$ cat src/rtl/br_local_sink_pkg.sv
// Shared types and helpers for the BrLite local receive endpoint.
package br_local_sink_pkg;

  localparam int BR_ADDR_W = 16;

  typedef enum logic [1:0] {
    BR_SVC_NONE = 2'b00,
    BR_SVC_ALL  = 2'b01,
    BR_SVC_TGT  = 2'b10,
    BR_SVC_RSVD = 2'b11
  } br_svc_t;

  typedef struct packed {
    logic [BR_ADDR_W-1:0] src;
    logic [BR_ADDR_W-1:0] target;
    logic [31:0]          payload;
    br_svc_t              service;
  } br_rx_flit_t;

  // Address layout: x in the upper half, y in the lower half.
  function automatic logic [BR_ADDR_W-1:0] br_addr(input logic [BR_ADDR_W/2-1:0] x,
                                                    input logic [BR_ADDR_W/2-1:0] y);
    return {x, y};
  endfunction

  function automatic logic [15:0] sat_inc16(input logic [15:0] v);
    return (v == 16'hFFFF) ? v : v + 16'd1;
  endfunction

endpackage

$ cat src/rtl/br_local_sink_if.sv
// Router-side req/ack delivery plus PE-side valid/ready pop, bundled for one local port.
interface br_local_sink_if;
  import br_local_sink_pkg::*;

  logic        req_i;
  br_rx_flit_t flit_i;
  logic        ack_o;
  logic        valid_o;
  logic        ready_i;
  br_rx_flit_t data_o;

  modport slave  (input  req_i, flit_i, ready_i, output ack_o, valid_o, data_o);
  modport master (output req_i, flit_i, ready_i, input  ack_o, valid_o, data_o);
endinterface

$ cat src/rtl/br_local_sink_fifo.sv
// br_sink_fifo: small synchronous FIFO, no bypass; head reads '0 while empty.
module br_sink_fifo #(
  parameter int  DEPTH = 4,
  parameter type T     = logic [7:0]
) (
  input  logic                   clk_i,
  input  logic                   rst_i,
  input  logic                   push,
  input  logic                   pop,
  input  T                       wdata,
  output T                       rdata,
  output logic                   full,
  output logic                   empty,
  output logic [$clog2(DEPTH):0] count
);
  localparam int               PTR_W    = $clog2(DEPTH);
  localparam logic [PTR_W:0]   FULL_CNT = (PTR_W + 1)'(DEPTH);

  T                 mem [DEPTH];
  logic [PTR_W-1:0] wr_ptr;
  logic [PTR_W-1:0] rd_ptr;
  logic             do_push;
  logic             do_pop;

  assign full    = (count == FULL_CNT);
  assign empty   = (count == '0);
  assign do_push = push && !full;
  assign do_pop  = pop && !empty;

  // NOTE: sequential state uses non-blocking assignments so every register samples pre-edge values.
  always_ff @(posedge clk_i) begin
    if (rst_i) begin
      wr_ptr <= '0;
      rd_ptr <= '0;
      count  <= '0;
    end else begin
      if (do_push) wr_ptr <= wr_ptr + PTR_W'(1);
      if (do_pop)  rd_ptr <= rd_ptr + PTR_W'(1);
      case ({do_push, do_pop})
        2'b10:   count <= count + (PTR_W + 1)'(1);
        2'b01:   count <= count - (PTR_W + 1)'(1);
        default: ;
      endcase
    end
  end

  // NOTE: storage is deliberately not reset; count/empty gate every read, so stale entries are never visible.
  always_ff @(posedge clk_i) begin
    if (do_push) mem[wr_ptr] <= wdata;
  end

  assign rdata = empty ? '0 : mem[rd_ptr];

endmodule

$ cat src/rtl/br_local_sink.sv
// br_local_sink: req/ack receive FSM, service/address filter and saturating delivery counters.
module br_local_sink
  import br_local_sink_pkg::*;
#(
  parameter int          ADDR_W    = BR_ADDR_W,
  parameter int          DEPTH     = 4,
  parameter bit          DROP_SELF = 1'b1,
  parameter logic [15:0] CNT_INIT  = 16'h0000  // reset value of the delivery counters
) (
  input  logic              clk_i,
  input  logic              rst_i,
  input  logic [ADDR_W-1:0] local_addr_i,
  br_local_sink_if.slave    link,
  output logic [15:0]       rx_all_cnt_o,
  output logic [15:0]       rx_tgt_cnt_o,
  output logic [15:0]       filt_cnt_o
);
  localparam logic [1:0] ST_IDLE     = 2'd0;
  localparam logic [1:0] ST_ACK      = 2'd1;
  localparam logic [1:0] ST_WAIT_LOW = 2'd2;

  logic [1:0]              state;
  logic                    keep;
  logic                    accept;
  logic                    store;
  logic                    filt;
  logic                    fifo_full;
  logic                    fifo_empty;
  logic [$clog2(DEPTH):0]  unused_fifo_count;

  // NOTE: combinational outputs get a default before the case so no path infers a latch.
  always_comb begin
    keep = 1'b0;
    case (link.flit_i.service)
      BR_SVC_TGT: keep = (link.flit_i.target == local_addr_i);
      BR_SVC_ALL: keep = !(DROP_SELF && (link.flit_i.src == local_addr_i));
      default:    keep = 1'b0;
    endcase
  end

  // Filtered flits never need FIFO space; stored ones wait while the FIFO is full.
  assign accept = (state == ST_IDLE) && link.req_i && (!keep || !fifo_full);
  assign store  = accept && keep;
  assign filt   = accept && !keep;

  always_ff @(posedge clk_i) begin
    if (rst_i) begin
      state <= ST_IDLE;
    end else begin
      case (state)
        ST_IDLE:     if (accept) state <= ST_ACK;
        ST_ACK:      state <= ST_WAIT_LOW;
        ST_WAIT_LOW: if (!link.req_i) state <= ST_IDLE;
        default:     state <= ST_IDLE;
      endcase
    end
  end

  assign link.ack_o   = (state == ST_ACK);
  assign link.valid_o = !fifo_empty;

  always_ff @(posedge clk_i) begin
    if (rst_i) begin
      rx_all_cnt_o <= CNT_INIT;
      rx_tgt_cnt_o <= CNT_INIT;
      filt_cnt_o   <= CNT_INIT;
    end else begin
      if (store && (link.flit_i.service == BR_SVC_ALL)) rx_all_cnt_o <= sat_inc16(rx_all_cnt_o);
      if (store && (link.flit_i.service == BR_SVC_TGT)) rx_tgt_cnt_o <= sat_inc16(rx_tgt_cnt_o);
      if (filt) filt_cnt_o <= sat_inc16(filt_cnt_o);
    end
  end

  br_sink_fifo #(
    .DEPTH (DEPTH),
    .T     (br_rx_flit_t)
  ) u_fifo (
    .clk_i (clk_i),
    .rst_i (rst_i),
    .push  (store),
    .pop   (link.valid_o && link.ready_i),
    .wdata (link.flit_i),
    .rdata (link.data_o),
    .full  (fifo_full),
    .empty (fifo_empty),
    .count (unused_fifo_count)
  );

endmodule

$ cat src/flat_wrapper.sv
// flat-port wrapper written by rule: the top's interface ports become plain ports
module br_local_sink_flat import br_local_sink_pkg::*;
#(
  parameter int          ADDR_W    = BR_ADDR_W,
  parameter int          DEPTH     = 4,
  parameter bit          DROP_SELF = 1'b1,
  parameter logic [15:0] CNT_INIT  = 16'h0000                                         
)
  (clk_i, rst_i, local_addr_i, rx_all_cnt_o, rx_tgt_cnt_o, filt_cnt_o, link_req_i, link_flit_i, link_ready_i, link_ack_o, link_valid_o, link_data_o);
  br_local_sink_if link_i ();
  input  logic clk_i;
  input  logic rst_i;
  input  logic [ADDR_W-1:0] local_addr_i;
  output logic [15:0] rx_all_cnt_o;
  output logic [15:0] rx_tgt_cnt_o;
  output logic [15:0] filt_cnt_o;
  input wire logic [$bits(link_i.req_i)-1:0] link_req_i;
  input wire logic [$bits(link_i.flit_i)-1:0] link_flit_i;
  input wire logic [$bits(link_i.ready_i)-1:0] link_ready_i;
  output wire logic [$bits(link_i.ack_o)-1:0] link_ack_o;
  output wire logic [$bits(link_i.valid_o)-1:0] link_valid_o;
  output wire logic [$bits(link_i.data_o)-1:0] link_data_o;
  assign link_i.req_i = link_req_i;
  assign link_i.flit_i = link_flit_i;
  assign link_i.ready_i = link_ready_i;
  assign link_ack_o = link_i.ack_o;
  assign link_valid_o = link_i.valid_o;
  assign link_data_o = link_i.data_o;
  br_local_sink #(.ADDR_W(ADDR_W), .DEPTH(DEPTH), .DROP_SELF(DROP_SELF), .CNT_INIT(CNT_INIT)) u_core (.clk_i(clk_i), .rst_i(rst_i), .local_addr_i(local_addr_i), .link(link_i), .rx_all_cnt_o(rx_all_cnt_o), .rx_tgt_cnt_o(rx_tgt_cnt_o), .filt_cnt_o(filt_cnt_o));
endmodule
$ cat config.mk
export PLATFORM = asap7
export DESIGN_NAME = br_local_sink_flat
export DESIGN_NICKNAME = d
export VERILOG_FILES = /design/src/rtl/br_local_sink_pkg.sv /design/src/rtl/br_local_sink_if.sv /design/src/rtl/br_local_sink_fifo.sv /design/src/rtl/br_local_sink.sv /design/src/flat_wrapper.sv
export SDC_FILE = /design/constraint.sdc
export NUM_CORES = 1
export LEC_CHECK = 0
export BUFFER_PORTS_ARGS = -buffer_cell BUFx2_ASAP7_75t_R
export CAP_MARGIN = 20
export CORE_MARGIN = 2
export CORE_UTILIZATION = 25
export CORNER = BC
export DETAILED_ROUTE_END_ITERATION = 10
export GPL_TIMING_DRIVEN = 1
export PLACE_DENSITY_LB_ADDON = 0.2
export SYNTH_ARGS = -nofsm -noshare
export SYNTH_HDL_FRONTEND = slang
export SYNTH_SLANG_ARGS = --single-unit
$ cat constraint.sdc
# times in ps, capacitances in fF
create_clock -name clk_i -period 645 [get_ports clk_i]
set_input_delay 64.5 -clock clk_i [delete_from_list [all_inputs] [get_ports clk_i]]
set_output_delay 64.5 -clock clk_i [all_outputs]
set_load 2 [all_outputs]
; ---- Word level (Yosys, flattened, before mapping)
; Memory sizes are Yosys's and may differ from the RTL's. A register that Yosys moved wholly into a read port is not among the register bits.
; Index checks and enable logic that the tools add are counted.
; W data, S select, Z words.
[op_classes]
addsub = 7
n_eq_ne = 14
muxes = 10
bitwise = 3
reduce_logical = 21
[ops]
columns = operator, count
row1 = $mux W66, 1
row2 = $add A16 B1 Y16 const B, 3
row3 = $eq A16 B16 Y1 const B, 3
row4 = $eq A16 B16 Y1, 2
row5 = $logic_and A1 B1 Y1, 9
row6 = $mux W2, 4
row7 = $reduce_and A2 Y1, 4
row8 = $eq A2 B1 Y1 const B, 3
row9 = $eq A2 B2 Y1 const B, 3
row10 = $pmux W2 S3, 1
row11 = $pmux W3 S2, 1
row12 = $add A2 B1 Y2 const B, 2
row13 = $logic_not A1 Y1, 4
row14 = $add A3 B1 Y3 const B, 1
row15 = $eq A3 B3 Y1 const B, 1
row16 = $logic_not A3 Y1, 1
row17 = $not A1 Y1, 3
row18 = $sub A3 B1 Y3 const B, 1
row19 = $logic_not A2 Y1, 1
row20 = $mux W1, 2
row21 = $ne A2 B1 Y1 const B, 1
row22 = $ne A2 B2 Y1 const B, 1
row23 = $pmux W1 S2, 1
row24 = $reduce_bool A2 Y1, 1
row25 = $logic_or A1 B1 Y1, 1
[totals]
reg_bits = 57
ram_bits = 264
inputBits = 86
out_inout_bits = 116
elab_cells = 63
memories = 1
[memory_table]
columns = name, depth, word_bits, rd, rd_ports_with_merged_regs, wr, line_no
row1 = u_core.u_fifo.mem, 4, 66, 1, 1, 1, br_local_sink_fifo.sv:19  ; T mem [DEPTH];

; ---- Longest topological paths before layout
[logic_depth]
word_depth = 10
mapped_depth = 10
mapped_depth_nobuf = 7

; ---- By module
; Synthesis repeated with hierarchy kept, for this count alone.
[hier_totals]
hier_cells = 1784
hier_area_um2 = 226.777
[modules_own_cells]
columns = module, n_inst, cells_per_inst, area_each_um2, seq_area_each_um2
row1 = br_sink_fifo, 1, 1430, 182.337, 79.607
row2 = br_local_sink, 1, 354, 44.440, 14.580

; ---- Least setup slack after synthesis
; No wires, ideal clock.
[synth_path]
path_kind = in2reg
from = input port link_flit_i[61]
to = memory u_core.u_fifo.mem[2][16] (netlist name)
setup_time_ps = 15.2
arrival_ps = 275.5
t_required_ps = 629.8
setup_slack_ps = 354.3
stages = 10
n_path_buf = 3
path_cell_list = XOR2x2 > OR4x1 > OR5x1 > OA21x2 > OA211x2 > BUFx2 > NAND2x1 > BUFx3 > BUFx2 > AO21x1
[synth_via]
elab_chain_cells = 10
[synth_lines]
columns = element, line_no
row1 = from (decl), flat_wrapper.sv:18  ; input wire logic [$bits(link_i.flit_i)-1:0] link_flit_i;
row2 = $eq A16 B16 Y1 *, br_local_sink.sv:36  ; BR_SVC_ALL: keep = !(DROP_SELF && (link.flit_i.src == local_addr_i));
row3 = $logic_not A1 Y1 *, br_local_sink.sv:36
row4 = $pmux W1 S2 *, br_local_sink.sv:34  ; case (link.flit_i.service)
row5 = $logic_not A1 Y1, br_local_sink.sv:42  ; assign accept = (state == ST_IDLE) && link.req_i && (!keep || !fifo_full);
row6 = $logic_or A1 B1 Y1, br_local_sink.sv:42
row7 = $logic_and A1 B1 Y1, br_local_sink.sv:42
row8 = $logic_and A1 B1 Y1 *, br_local_sink.sv:43  ; assign store = accept && keep;
row9 = $logic_and A1 B1 Y1 *, br_local_sink_fifo.sv:27  ; assign do_push = push && !full;
row10 = $mux W1 *, br_local_sink_fifo.sv:49  ; if (do_push) mem[wr_ptr] <= wdata;
row11 = $mux W1 (not written as such) *, br_local_sink_fifo.sv:49
row12 = to (decl), br_local_sink_fifo.sv:19
; Every way passes the cells marked *; elsewhere a longest branch is shown, timed or not.

==> metrics.md <==
| Metric | Value |
|---|---|
| HPWL after DPL | 4080 um |
| RePlAce Congestion | 0.549 |
| Die area | 1180 sq um |
| Post-synth top flop | DFFHQNx1 |
| Post-Place Cells | 2,274 |
| Max Fclk | 2.06 GHz |
| Vias | 16,771 |
| Standard-cell row count | 111 |
| CTS tree | built |
| Worst-Skew Late Latency | 70 ps |
| RSZ-0062 raised after global routing | false |
| Diodes inserted | 0 |
| Die Y | 34.4 um |
| Initial core utilization | 25.4% |
| Core area | 908 sq um |
| Nets@finish | 2,107 |
| Postcts setup bufs | 0 |
| Reg2Reg Setup Slack | 245 ps |
| CTS Buffer Depth | 3 |
| Utilization after layout | 27.8% |
| Pin count of the biggest net entering global routing | 134 |
| Residual DRC | 0 |
| WL/cell | 2.80 um |
| Commonest cells in the netlist | INVx1 (339), DFFHQNx1 (323), AND3x1 (295) |
| Max Cap Viol | 0 |
| Buffers on Ports | 201 |
| Crit share post-route | 75.1% |
| LEAKAGE | 0.167 uW |
| Total CTS buffers | 20 |
| Clk_skew | 6.94 ps |
| CP startpoint kind | flip-flop |
| CP Data Arrival Time | 420 ps |
| Layout Cells excl Fill | 2,312 |
| Global route overflow | 0 |
| Max-slew headroom | 6.38% |
| CP endpoint kind | output pin |
| HP Class | primary input to flip-flop |
| Clock transition at the registers of the reported paths | 15 ps |
| First DRT Iteration DRCs | 358 |
| H-tree levels | 1 |
| Io pins | 202 |
| Ranking of synthesized cells by area | DFFHQNx1 (41%), AND3x1 (11%), AO21x1 (11%) |
| Hold Vio Cnt, Final | 0 |
| CP Class | flip-flop to output pin |
| Yosys reg bits | 323 |
| Vias in the first global route | 15,351 |
| Placed Instance Area | 244 sq um |
| Slew Limit Fails | 0 |
| Register area share after synthesis | 40.9% |
| Top-count cell post-synth | INVx1 |
| Gr usage total | 6.30% |
| Syn Inst Count | 1,936 |
| CTS Root Cell | BUFx8 |
| Crit Path Max Fanout | 67 |
| Setup total negative slack | 0 ps |
| Peak VDD IR | 2.46 mV |
| Post-DR vias/cell | 7.25 |
| DIE WIDTH | 34.4 um |
| Synth Warn # | 1 |
| Num Clock Sinks | 323 |
| Post-synth net total | 2,022 |
| Final Cell Area | 253 sq um |
| Synth Cell Area | 231 sq um |
| Routed Antenna Nets | 0 |
| Hold-fix buffers at CTS | 0 |
| Drt pass-1 iters | 4 |
| Fraction of layout cells with a size suffix above 1 | 26.8% |
| Synth cell types | 32 |
| Area delta synth->final | 9.65% |
| Post-synth ARST share | 0% |
| WHS | 17.5 ps |
| First-pass GRT wire length | 9400 um |
| Fill cells | 4,180 |
| Post-CTS sizing | 0 |
| Period minus WS final | 485 ps |
| Pwr Density | 7750 nW/um^2 |
| Outcome | complete, no violations |
| Routed WL | 6480 um |
| Yosys top cell by area | DFFHQNx1 |
| Top-area cell type share of the netlist area | 40.9% |
| Worst path required time | 581 ps |
| Mapped Avg Cell Area | 0.119 sq um |
| Worst slew pin tran | 300 ps |
| Final setup fails | 0 |
cell families (layout without fill, tap and decap cells):
group	Yosys count	count (layout)	synth area share, %
DFF	323	323	40.9
buffers and inverters	493	591	11.5
AOI/OAI and AO/OA	540	540	23.9
and+or+nand+nor	542	542	21.2
xor gates and xnor gates	38	38	2.64
sequential cells by signal, summed over array words and instances, names as in the netlist, named ones only:
signal,count
u_core.u_fifo.rd_ptr,2
u_core.rx_all_cnt_o,16
u_core.filt_cnt_o,16
u_core.u_fifo.mem,264
u_core.u_fifo.count,3
u_core.u_fifo.wr_ptr,2
u_core.rx_tgt_cnt_o,16
u_core.state,2
cell usage in the layout, fill, tap and decap left out, drive strengths merged, types with 2 or more instances in the layout:
cell type,netlist,routed
NAND3,3,3
AND5,6,6
AND3,295,295
OA31,3,3
OA21,78,78
AND4,8,8
NOR2,11,11
XOR2,29,29
INV,339,348
XNOR2,9,9
NOR3,4,4
BUF,154,242
AO221,2,2
OR3,18,18
AND2,15,15
OA211,137,137
AOI21,25,25
OR5,10,10
NAND2,148,148
AO21,280,280
DFFHQN,323,323
OR2,6,6
OR4,18,18
OAI21,4,4
AO31,6,6
per-stage QoR:
step                      power, uW  setup slack [ps]
after floorplan                1290               354
after detailed placement       1380               170
after global routing           2020               127
final                          1960               160
after global placement         1370               172
after CTS                      1980               137
worst max-delay path, cell delays in order (launching register included):
cell and delay (ps):
DFFHQNx2 112, INVx2 112, OA211x2 69, OA21x2 22, BUFx2 18
routing by layer:
layer	wire length (um)	part of all wire [%]	global-route usage, %	vias up
M6	0	0	0	0
M3	3050	47	12.6	732
M4	434	6.7	1.63	158
M2	2700	42	14.5	9267
M1	-	-	-	6612
M5	292	4.5	1.81	2
M7	0	0	0	-
layout make-up:
cell class | count | area, sq um | area share, %
clock buffer | 25 | 6.91 | 2.73
clock inverter | 10 | 1.09 | 0.433
inverter | 339 | 14.9 | 5.88
multi-input combinational | 1120 | 110 | 43.6
sequential | 323 | 94.3 | 37.3
tap | 278 | 8.11 | 3.21
timing repair buffer | 217 | 17.4 | 6.88
final timing paths:
| kind | from | endpoint | depth (start not counted) |
|---|---|---|---|
| hold reg to reg | u_core.u_fifo.mem[3][0] | u_core.u_fifo.mem[3][0] | 1 |
| hold / removal | link_flit_i[28] | u_core.u_fifo.mem[1][28] | 3 |
| setup / recovery | flip-flop | link_data_o[65] | 4 |
| setup reg to reg | u_core.u_fifo.count[1] | u_core.u_fifo.mem[3][56] | 7 |
where the power goes:
part | internal, uW | switching (uW)
registers | 901 | 62.3
clock network | 311 | 300
logic | 215 | 170
(Power assumes the default switching activity.)
